### src/rtl/hamming_pkg.sv
// ---------------------------------------------------------------------------
// hamming_pkg
// Shared definitions for the [7,4] Hamming encoder/decoder pair.
//   - Codeword/data/syndrome widths.
//   - Hamming position numbers (1-based). Codeword bit index = position - 1.
//   - syndrome_t typedef.
//   - flip_mask(): one-hot mask selecting the codeword bit named by a syndrome.
//   - encode(): reference parity generation used by hamming_encoder.
// ---------------------------------------------------------------------------
package hamming_pkg;

  localparam int DATA_W = 4;
  localparam int CODE_W = 7;
  localparam int SYN_W  = 3;

  // Hamming positions (1-based): parity bits sit at the powers of two.
  localparam int POS_P1 = 1;
  localparam int POS_P2 = 2;
  localparam int POS_D1 = 3;
  localparam int POS_P4 = 4;
  localparam int POS_D2 = 5;
  localparam int POS_D3 = 6;
  localparam int POS_D4 = 7;

  typedef logic [SYN_W-1:0] syndrome_t;

  // A nonzero syndrome names the erroneous position directly, so the mask
  // has a single bit set at index syndrome-1. A zero syndrome gives no flip.
  function automatic logic [CODE_W-1:0] flip_mask(input syndrome_t syn);
    logic [CODE_W-1:0] mask;
    mask = '0;
    for (int i = 1; i <= CODE_W; i++) begin
      if (syn == syndrome_t'(i)) mask[i-1] = 1'b1;
    end
    return mask;
  endfunction

  // Data {d4,d3,d2,d1} to codeword, bit i = Hamming position i+1.
  function automatic logic [CODE_W-1:0] encode(input logic [DATA_W-1:0] d);
    logic [CODE_W-1:0] c;
    c[POS_D1-1] = d[0];
    c[POS_D2-1] = d[1];
    c[POS_D3-1] = d[2];
    c[POS_D4-1] = d[3];
    c[POS_P1-1] = d[0] ^ d[1] ^ d[3];
    c[POS_P2-1] = d[0] ^ d[2] ^ d[3];
    c[POS_P4-1] = d[1] ^ d[2] ^ d[3];
    return c;
  endfunction

endpackage

### src/rtl/hamming_syndrome.sv
// ---------------------------------------------------------------------------
// hamming_syndrome
// Purely combinational syndrome calculator for a [7,4] Hamming codeword.
// Ports:
//   codeword  in   [6:0]  received word, bit i = Hamming position i+1
//   syndrome  out  [2:0]  {s4,s2,s1}; value is the erroneous position, 0 = clean
// ---------------------------------------------------------------------------
module hamming_syndrome
  import hamming_pkg::*;
(
  input  logic [CODE_W-1:0] codeword,
  output logic [SYN_W-1:0]  syndrome
);

  // Each syndrome bit checks the positions whose index has that bit set.
  assign syndrome[0] = codeword[POS_P1-1] ^ codeword[POS_D1-1] ^
                       codeword[POS_D2-1] ^ codeword[POS_D4-1];
  assign syndrome[1] = codeword[POS_P2-1] ^ codeword[POS_D1-1] ^
                       codeword[POS_D3-1] ^ codeword[POS_D4-1];
  assign syndrome[2] = codeword[POS_P4-1] ^ codeword[POS_D2-1] ^
                       codeword[POS_D3-1] ^ codeword[POS_D4-1];

endmodule

### src/rtl/hamming_decoder.sv
// ---------------------------------------------------------------------------
// hamming_decoder
// Two-stage pipelined [7,4] Hamming single-error-correcting decoder with
// valid/ready handshakes on both sides.
//   S1: registers the incoming codeword and its syndrome.
//   S2: registers corrected data, syndrome and the corrected flag.
// Double-bit errors are indistinguishable from single errors in [7,4] and are
// miscorrected by design.
//
// Optional feature macro: HAMMING_ERR_CNT_EN
//   When defined, adds err_cnt/cnt_clr: a saturating count of output words
//   that carried a correction, with cnt_clr taking priority over increment.
//
// Ports:
//   clk        in          sole clock, rising edge
//   rst_n      in          asynchronous active-low reset
//   in_valid   in          codeword present
//   in_ready   out         decoder accepts codeword this cycle
//   codeword   in   [6:0]  received codeword, bit i = Hamming position i+1
//   out_valid  out         decoded result present
//   out_ready  in          downstream accepts result this cycle
//   data       out  [3:0]  corrected data {d4,d3,d2,d1}
//   syndrome   out  [2:0]  computed syndrome {s4,s2,s1}
//   corrected  out         syndrome was nonzero, one bit flipped
//   err_cnt    out  [CNT_W-1:0]  (HAMMING_ERR_CNT_EN only)
//   cnt_clr    in          (HAMMING_ERR_CNT_EN only) synchronous clear
// ---------------------------------------------------------------------------
module hamming_decoder
  import hamming_pkg::*;
#(
  parameter int CNT_W = 16
) (
  input  logic              clk,
  input  logic              rst_n,
  input  logic              in_valid,
  output logic              in_ready,
  input  logic [CODE_W-1:0] codeword,
  output logic              out_valid,
  input  logic              out_ready,
  output logic [DATA_W-1:0] data,
  output logic [SYN_W-1:0]  syndrome,
  output logic              corrected
`ifdef HAMMING_ERR_CNT_EN
  ,
  output logic [CNT_W-1:0]  err_cnt,
  input  logic              cnt_clr
`endif
);

  logic              s1_valid;
  logic [CODE_W-1:0] s1_code;
  syndrome_t         s1_syn;
  syndrome_t         syn_comb;
  logic              s2_advance;
  logic [CODE_W-1:0] fixed_code;
  logic [2:0]        unused_parity;

  hamming_syndrome u_syndrome (
    .codeword (codeword),
    .syndrome (syn_comb)
  );

  // Output stage moves when it is empty or its word is being taken.
  // S1 can take a new word when it is empty or its word moves into S2.
  assign s2_advance = !out_valid || out_ready;
  assign in_ready   = !s1_valid || s2_advance;

  always_ff @(posedge clk or negedge rst_n) begin
    if (!rst_n) begin
      s1_valid <= 1'b0;
      s1_code  <= '0;
      s1_syn   <= '0;
    end else if (in_ready) begin
      s1_valid <= in_valid;
      if (in_valid) begin
        s1_code <= codeword;
        s1_syn  <= syn_comb;
      end
    end
  end

  assign fixed_code = s1_code ^ flip_mask(s1_syn);

  // Parity positions are only consumed by the syndrome, which is already
  // captured in S1, so the corrected parity bits go nowhere.
  assign unused_parity = {fixed_code[POS_P4-1], fixed_code[POS_P2-1],
                          fixed_code[POS_P1-1]};

  always_ff @(posedge clk or negedge rst_n) begin
    if (!rst_n) begin
      out_valid <= 1'b0;
      data      <= '0;
      syndrome  <= '0;
      corrected <= 1'b0;
    end else if (s2_advance) begin
      out_valid <= s1_valid;
      if (s1_valid) begin
        data      <= {fixed_code[POS_D4-1], fixed_code[POS_D3-1],
                      fixed_code[POS_D2-1], fixed_code[POS_D1-1]};
        syndrome  <= s1_syn;
        corrected <= (s1_syn != '0);
      end
    end
  end

`ifdef HAMMING_ERR_CNT_EN
  // Counts corrected words as they leave the decoder; sticks at all-ones.
  always_ff @(posedge clk or negedge rst_n) begin
    if (!rst_n) begin
      err_cnt <= '0;
    end else if (cnt_clr) begin
      err_cnt <= '0;
    end else if (out_valid && out_ready && corrected && (err_cnt != '1)) begin
      err_cnt <= err_cnt + 1'b1;
    end
  end
`else
  localparam int unused_cnt_w = CNT_W;
`endif

endmodule

### config.mk
export PLATFORM = ihp-sg13g2
export DESIGN_NAME = hamming_decoder
export DESIGN_NICKNAME = d
export VERILOG_FILES = /design/src/rtl/hamming_pkg.sv /design/src/rtl/hamming_syndrome.sv /design/src/rtl/hamming_decoder.sv
export SDC_FILE = /design/constraint.sdc
export NUM_CORES = 1
export LEC_CHECK = 0
export ABC_AREA = 1
export BUFFER_PORTS_ARGS = -buffer_cell sg13g2_buf_2
export CORE_AREA = 20 20 83 86
export CTS_BUF_LIST = sg13g2_buf_8
export CTS_CLUSTER_DIAMETER = 150
export CTS_CLUSTER_SIZE = 6
export DETAILED_ROUTE_END_ITERATION = 6
export DIE_AREA = 0 0 103 106
export PLACE_DENSITY = 0.59
export SLEW_MARGIN = 20
export SYNTH_ARGS = -nofsm -noshare
export SYNTH_HDL_FRONTEND = slang
export SYNTH_SLANG_ARGS = --single-unit
### constraint.sdc
create_clock -name clk -period 1.4 [get_ports clk]
set_clock_uncertainty 0.05 [all_clocks]
set_input_delay 0.21 -clock clk [delete_from_list [all_inputs] [get_ports clk]]
set_output_delay 0.21 -clock clk [all_outputs]
set_load 0.05 [all_outputs]
==> results.json, run 1 <==
{
  "antenna_found_initial": 0,
  "arrival_ns": 0.90,
  "slew_violations": 0,
  "gp_congestion": 0.4934,
  "h-tree-depth": 2,
  "overflow": 0,
  "fp.dieArea_um2": 10920,
  "avgSynthCellArea_um2": 16.60,
  "setup-tns-final_ns": 0,
  "rsz0062_at_grt": "no",
  "synth_nets": 104,
  "grt_pass1_wl_um": 4255,
  "port_buffers": 20,
  "post_cts_resized": 0,
  "status": "finished clean",
  "finalSetupViolCount": 0,
  "regArea_um2": 832.8,
  "worst_setup_path_start_kind": "flop",
  "place_hpwl_um": 1918,
  "grt_max_degree": 9,
  "worst_pin_slew_ns": 0.2254,
  "yosysWarnings": 1,
  "drt_first_pass_iters": 4,
  "synthCells": 93,
  "clk_pin_slew_ns": 0.02,
  "finalWorstSetupSlack_ns": 0.4631,
  "cap_violations": 0,
  "root_buffer": "buf_8",
  "cts_tree": "done",
  "fmax_mhz": 1067,
  "initial_core_util_pct": 40.91,
  "grt_pass1_vias": 704,
  "p_leak_uw": 0.1247,
  "ys_ff_latch": 17,
  "hold_class": "input pin to async pin",
  "worst-path-max-fanout": 8,
  "dr.first_iter.drc_count": 32,
  "die_y_um": 106,
  "nWellTaps": 0,
  "slew_headroom_pct": 91.01,
  "die_w_um": 103,
  "antenna_cells": 0,
  "layout_common_cells": "buf_2, dfrbpq_1, inv_1, nand2_1, xnor2_1",
  "final_nets": 134,
  "cts_hold_buf": 0,
  "cts_sinks": 17,
  "grt.total_usage_pct": 3.641,
  "finalCritPeriodShare_pct": 66.92,
  "place_inst": 116,
  "clk_latency_ns": 0.14,
  "multi_input_area_um2": 604.2,
  "required_ns": 1.36,
  "viasPerCell": 4.831,
  "synth_cell_types": 16,
  "fp-row-count": 16,
  "max-vdd-ir-drop_uv": 4104,
  "ys_seq_area_share_pct": 53.94,
  "drv_fanout": 0,
  "period_needed_ns": 0.9369,
  "io_pins": 21,
  "pre_cts_ws_ns": 0.3660,
  "core_um2": 3774,
  "critPathKind": "flop to flop",
  "wl_um": 2394,
  "final_common_cell": "buf_2",
  "power.density_nw_per_um2": 871.6,
  "drcViolationCount": 0,
  "syn_area_um2": 1544,
  "num_vias": 599,
  "fill_cells": 246,
  "hold_violations": 0,
  "drive_above_1_share_pct": 29.03,
  "cts_buffers": 5,
  "cts_buffer_depth": 2,
  "syn_to_final_growth_pct": 20.80,
  "routedWlPerCell_um": 19.31,
  "cts_setup_buffers": 0,
  "instances_no_fill": 124,
  "antenna_left": 0,
  "end_kind": "flop"
}
==> synthesized netlist by cell type <==
cell type	count	area, um^2
nand2_1	14	101.6
nand2_2	5	54.43
inv_4	1	10.89
nand3_1	8	72.58
inv_2	1	7.258
a21oi_2	2	29.03
xnor2_1	9	130.6
xor2_1	3	43.55
nor2_2	2	21.77
a21oi_1	7	63.50
buf_8	1	23.59
nor2_1	8	58.06
inv_1	12	65.32
dfrbpq_1	17	832.8
a22oi_1	1	10.85
o21ai_1	2	18.14
==> per-stage QoR <==
stage          util, %  hold WS (ns)  power [uW]  cell area (um^2)
2_1_floorplan        -        0.2308        1119              1544
3_3_place_gp     45.87        0.2266        1234              1731
3_5_place_dp     45.87        0.2303        1239              1731
4_1_cts          49.42        0.1909        1644              1865
5_1_grt          49.42        0.1872        1706              1865
6_report         49.42        0.1934        1626              1865
==> kinds of logic after synthesis <==
logic type	count (synthesis)	share of synthesized area (%)
buffers and inverters	15	6.933
flip-flops	17	53.94
XOR/XNOR	12	11.28
AO/OA/AOI/OAI	12	7.871
AND/OR/NAND/NOR	37	19.98
==> final cells by class <==
cell class              instances  area share (%)
inverters                      14           4.475
multi-input cells              61           32.39
clock inverters                 3          0.8755
repair buffers                 24           11.28
flip-flops and latches         17           44.65
clock buffers                   5           6.323
==> path summary, 6_finish.rpt <==
check                             from  slack, ns  cells past startpoint     endpoint
setup / recovery              s1_valid       0.46                      5   s1_code[4]
hold / removal                   rst_n       0.19                      1    out_valid
setup reg to reg              s1_valid       0.46                      5   s1_code[4]
hold reg to reg            syndrome[0]       0.24                      2  syndrome[0]
max in group asynchronous        rst_n       0.82                      2      data[0]
min in group clk           codeword[4]       0.22                      3   s1_code[4]
==> metal layers <==
metal | wire (um) | track usage [%]
Metal2 | 1305 | 9.517
Metal3 | 1081 | 5.629
Metal4 | 7 | 0
Metal5 | 0 | 0
==> report_power, final <==
part,switching [uW],internal (uW)
Combinational,258,118
Sequential,48.3,803
Clock,129,269
==> worst max-delay path, cell delays in order, from the launching register on <==
cell and delay (ns):
dfrbpq_1 0.19, nand3_1 0.15, nand2_2 0.09, buf_1 0.21
nor2_2 0.07, a21oi_2 0.05
==> flip-flops by register name, summed over array words and instances (netlist names) <==
| register | count |
|---|---|
| corrected | 1 |
| data | 4 |
| out_valid | 1 |
| s1_code | 4 |
| s1_syn | 3 |
| s1_valid | 1 |
| syndrome | 3 |
Note: power is estimated with default switching activity, not from simulation.
==> inputs of run 2 (changes only) <==
--- a/config.mk
+++ b/config.mk
@@ -13,7 +13,7 @@
 export CTS_CLUSTER_SIZE = 6
 export DETAILED_ROUTE_END_ITERATION = 6
 export DIE_AREA = 0 0 103 106
-export PLACE_DENSITY = 0.59
+export PLACE_DENSITY = 0.61
 export SLEW_MARGIN = 20
 export SYNTH_ARGS = -nofsm -noshare
 export SYNTH_HDL_FRONTEND = slang
==> constraint.sdc (replaced) <==
create_clock -name clk -period 0.8 [get_ports clk]
set_clock_uncertainty 0.05 [all_clocks]
set_input_delay 0.12 -clock clk [delete_from_list [all_inputs] [get_ports clk]]
set_output_delay 0.12 -clock clk [all_outputs]
set_load 0.05 [all_outputs]
==> results.json, run 2 (synthesis gave the netlist of run 1 again) <==
{
  "core_um2": 3774,
  "antenna_found_initial": 0,
  "dr.first_iter.drc_count": 25,
  "drcViolationCount": 0,
  "clk_latency_ns": 0.14,
  "crit_buf_inv": 2,
  "status": "finished with violations",
  "grt_max_degree": 9,
  "crit_chain": "nand3_1 > buf_1 > nand2_2 > buf_8 > nor2_2 > a21oi_2",
  "worst_setup_path_start_kind": "flop",
  "overflow": 0,
  "hold_violations": 0,
  "p_leak_uw": 0.1249,
  "layout_common_cells": "buf_2, dfrbpq_1, inv_1, nand2_1, xnor2_1",
  "finalCritPeriodShare_pct": 100.6,
  "antenna_left": 0,
  "wl_um": 2476,
  "slew_headroom_pct": 94.72,
  "grt_pass1_wl_um": 4024,
  "cts_tree": "done",
  "setup-tns-final_ns": -0.005951,
  "violations": "negative setup slack",
  "syn_to_final_growth_pct": 26.20,
  "viasPerCell": 5.180,
  "holdWs_ns": 0.1040,
  "h-tree-depth": 2,
  "max-vdd-ir-drop_uv": 7478,
  "finalSetupViolCount": 2,
  "routedWlPerCell_um": 19.34,
  "arrival_ns": 0.78,
  "globalRoutemetal4Util_pct": 0,
  "cts_buffer_depth": 2,
  "end_kind": "flop",
  "drive_above_1_share_pct": 34.38,
  "grt_pass1_vias": 681,
  "die_w_um": 103,
  "final_common_cell": "buf_2",
  "slowest_stage": "dfrbpq_2",
  "fp-row-count": 16,
  "cts_sinks": 17,
  "slew_violations": 0,
  "cts_hold_buf": 0,
  "rrSetupSlack_ns": -0.005,
  "grt.busiest_layer": "Metal2",
  "required_ns": 0.77,
  "final_nets": 138,
  "path_delay_family": "simple AND/OR/NAND/NOR gates",
  "hold_class": "input pin to async pin",
  "worst_pin_slew_ns": 0.1324,
  "gp_congestion": 0.5072,
  "cts_buffers": 5,
  "place_inst": 119,
  "port_buffers": 20,
  "clk_pin_slew_ns": 0.03,
  "grt.total_usage_pct": 3.545,
  "critPathKind": "flop to flop",
  "instances_no_fill": 128,
  "die_y_um": 106,
  "reg.largest.list": "data x4, s1_code x4",
  "antenna_cells": 0,
  "worst-path-max-fanout": 7,
  "drv_fanout": 0,
  "rsz0062_at_grt": "yes",
  "fp.dieArea_um2": 10920,
  "num_vias": 663,
  "cap_violations": 0,
  "initial_core_util_pct": 40.91,
  "grtUsagemetal3_pct": 5.925,
  "nWellTaps": 0,
  "period_needed_ns": 0.8049,
  "fmax_mhz": 1242,
  "io_pins": 21,
  "root_buffer": "buf_8",
  "place_hpwl_um": 1960,
  "cpPeakStageDelay_ns": 0.19,
  "drt_first_pass_iters": 4,
  "power.density_nw_per_um2": 1485,
  "finalWorstSetupSlack_ns": -0.004889,
  "use_metal2_pct": 8.644
}
[run 2: area by class of cell]
| cell class | count | area (um^2) |
|---|---|---|
| timing repair buffer | 28 | 281.2 |
| inverter | 14 | 85.28 |
| clock inverter | 3 | 16.33 |
| sequential | 17 | 834.6 |
| fill | 225 | 1825 |
| multi-input combinational | 61 | 613.3 |
| clock buffer | 5 | 117.9 |
[run 2: power by group]
| part | total, uW | switching (uW) | internal [uW] |
|---|---|---|---|
| logic | 699 | 467 | 232 |
| clock network | 707 | 236 | 470 |
| registers | 1490 | 80.9 | 1410 |
[run 2: path summary, 6_finish.rpt]
check,startpoint,to,cells past startpoint
max,out_valid,s1_code[2],6
min,rst_n,s1_code[2],1
max reg2reg,out_valid,s1_code[2],6
min reg2reg,syndrome[1],syndrome[1],2
max in group asynchronous,rst_n,s1_valid,2
min in group clk,codeword[4],s1_code[4],3
[run 2: metal layers]
layer	vias to the layer above	share of wire, %	wire length [um]
Metal4	0	0.65	16
Metal5	-	0	0
Metal1	373	-	-
Metal2	286	53	1321
Metal3	4	46	1138
[run 2: worst reg2reg max path: stages, from the launching register on]
cell and delay (ns):
dfrbpq_2 0.19, nand3_1 0.09, buf_1 0.09, nand2_2 0.08, buf_8 0.10, nor2_2 0.03, a21oi_2 0.05
[run 2: repair_timing]
item                       CTS  global route
gates resized for setup      1             4
setup endpoints to repair    1             8
pin swaps                    1             2
setup buffers                1             0
[run 2: stage by stage]
| step | total power [uW] | util, % | setup slack [ns] | instance area (um^2) |
|---|---|---|---|---|
| after floorplan | 1960 | - | -0.3806 | 1546 |
| after global placement | 2179 | 47.07 | 0.05036 | 1776 |
| after detailed placement | 2191 | 47.07 | 0.02722 | 1776 |
| after CTS | 2912 | 50.96 | 0.00001493 | 1923 |
| after global routing | 3032 | 51.63 | -0.06251 | 1949 |
| final | 2895 | 51.63 | -0.004889 | 1949 |
==> inputs of run 3 (changes only) <==
--- a/config.mk
+++ b/config.mk
@@ -13,8 +13,9 @@
 export CTS_CLUSTER_SIZE = 6
 export DETAILED_ROUTE_END_ITERATION = 6
 export DIE_AREA = 0 0 103 106
-export PLACE_DENSITY = 0.61
+export PLACE_DENSITY = 0.64
 export SLEW_MARGIN = 20
 export SYNTH_ARGS = -nofsm -noshare
 export SYNTH_HDL_FRONTEND = slang
+export SYNTH_HIERARCHICAL = 1
 export SYNTH_SLANG_ARGS = --single-unit
==> results.json, run 3 <==
{
  "wl_um": 2638,
  "cap_violations": 0,
  "io_pins": 21,
  "slew_violations": 0,
  "synth_top_area_cell": "dfrbpq_1",
  "fill_cells": 226,
  "die_y_um": 106,
  "grt_pass1_wl_um": 4392,
  "syn_area_um2": 1626,
  "drive_above_1_share_pct": 29.66,
  "yosysWarnings": 4,
  "drcViolationCount": 0,
  "synth_nets": 118,
  "initial_core_util_pct": 43.08,
  "gp_congestion": 0.5077,
  "slowest_stage": "dfrbpq_2",
  "violations": "negative setup slack",
  "synth_area_leaders": "dfrbpq_1, nand2_1, nand3_1",
  "synth_ff_type": "dfrbpq_1",
  "yosysTopAreaCellShare_pct": 51.23,
  "finalCritPeriodShare_pct": 101.6,
  "cts_sinks": 17,
  "cts_hold_buf": 0,
  "arrival_ns": 0.64,
  "critPathKind": "flop to output pin",
  "overflow": 0,
  "port_buffers": 20,
  "dpl-instance-area_um2": 1871,
  "fp.dieArea_um2": 10920,
  "core_um2": 3774,
  "drt_first_pass_iters": 4,
  "period_needed_ns": 0.8128,
  "ys_seq_area_share_pct": 51.23,
  "pre_cts_ws_ns": 0.007632,
  "required_ns": 0.63,
  "crit_end": "in_ready",
  "avgSynthCellArea_um2": 15.19,
  "h-tree-depth": 2,
  "crit_chain": "nand3_1 > buf_2 > buf_8",
  "slew_headroom_pct": 93.94,
  "cts_buffer_depth": 2,
  "die_w_um": 103,
  "synth_cell_types": 17,
  "status": "finished with violations",
  "synth_common_cells": "nand2_1, dfrbpq_1, inv_1",
  "worst_pin_slew_ns": 0.1520,
  "place_hpwl_um": 2184,
  "finalSetupViolCount": 1,
  "multi_input_area_um2": 709.4,
  "startpoint": "s1_valid",
  "grt_max_degree": 9,
  "viasPerCell": 5.138,
  "regArea_um2": 836.4,
  "reg.largest.list": "data x4, s1_code x4",
  "nWellTaps": 0,
  "clk_latency_ns": 0.14,
  "dr.first_iter.drc_count": 41,
  "cts_buffers": 5,
  "max-vdd-ir-drop_uv": 17600,
  "num_vias": 745,
  "holdWs_ns": 0.1036,
  "worst_r2r_path_depth": 5,
  "hold_class": "input pin to async pin",
  "p_leak_uw": 0.1173,
  "grt_pass1_vias": 764,
  "post-route-util_pct": 54.90,
  "antenna_found_initial": 0,
  "root_buffer": "buf_8",
  "grt.total_usage_pct": 3.738,
  "cpPeakStageDelay_ns": 0.19,
  "rsz0062_at_grt": "yes",
  "end_kind": "output pin",
  "power.density_nw_per_um2": 1410,
  "worst_setup_path_start_kind": "flop",
  "synth_most_common_cell": "nand2_1",
  "drv_fanout": 0,
  "r2r_end": "data[2]",
  "synthCells": 107,
  "layout_common_cells": "nand2_1, buf_2, dfrbpq_1, inv_1, nand3_1",
  "worst-path-max-fanout": 2,
  "rrSetupSlack_ns": 0.05,
  "final_nets": 155,
  "clk_pin_slew_ns": 0.02,
  "cts_tree": "done",
  "finalWorstSetupSlack_ns": -0.01277,
  "syn_to_final_growth_pct": 27.46,
  "fp-row-count": 16,
  "antenna_left": 0,
  "fmax_mhz": 1230,
  "hold_violations": 0,
  "routedWlPerCell_um": 18.19,
  "stdcell_area_um2": 2072,
  "ys_ff_latch": 17,
  "antenna_cells": 0,
  "final_common_cell": "nand2_1",
  "r2r-start": "s1_syn[0]"
}
## run 3: cell types whose count changed in the layout (fill, tap and decap cells not counted), moves of 3 or more
cell      change
inv_1         -3
o21ai_1       +3
nand2b_1      +3
nor2b_1       +3
nor2_1        -3
nand2_1      +15
xnor2_1       -4
a21oi_2       -3
## run 3: cell families (layout without fill, tap and decap cells)
kind of cell / after synthesis / in the layout / share of synthesized area [%]
buf+inv: 13 / 51 / 6.027
simple gates: 56 / 56 / 27.57
xor+xnor: 10 / 10 / 8.929
flops: 17 / 17 / 51.23
compound gates: 11 / 11 / 6.248
## run 3: how the worst min path moves through the flow
stage / start / endpoint / slack [ns] / cells after the start
2_1_floorplan: rst_n / corrected / 0.17 / 0
3_3_place_gp: syndrome[1] / syndrome[1] / 0.23 / 2
3_5_place_dp: rst_n / data[1] / 0.24 / 1
4_1_cts: rst_n / data[1] / 0.10 / 1
5_1_grt: rst_n / data[1] / 0.1 / 1
6_report: rst_n / data[1] / 0.10 / 1
## run 3: critical path: cells and delay by family, from the launching register on
kind	cells	cell delay (ns)
AND/OR/NAND/NOR	1	0.12
buffers and inverters	2	0.21
flip-flops	1	0.19
## run 3: repair_timing
action,4_1_cts,5_1_grt
setup buffers,0,2
setup endpoints to repair,1,16
hold endpoints to repair,0,0
cloned,0,0
pin swaps,0,1
gates resized for setup,1,12
## run 3: cell type report
class / count / share of cell area (%)
clock buffers: 5 / 5.692
clock inverters: 3 / 0.7881
inverters: 11 / 3.328
multi-input cells: 77 / 34.24
flip-flops and latches: 17 / 40.37
repair buffers: 32 / 15.59
## run 3: power breakdown
group          total [uW]  switching (uW)  internal, uW
combinational         729             464           265
sequential           1500            96.3          1410
clock                 689             218           470
## run 3: stage by stage
step                      power (uW)   TNS, ns  instances
final                           2922  -0.01277        145
after global routing            3066  -0.09794        145
after detailed placement        2218         0        135
after CTS                       2917  -0.02893        143
after floorplan                 1975    -3.177        107
after global placement          2196         0        135
## run 3: layer usage
metal   GRT usage, %  wire length (um)  vias to the layer above
Metal5             0                 0                        -
Metal3         5.530              1063                        8
Metal4             0                44                        0
Metal2         10.11              1530                      310
Metal1             -                 -                      427
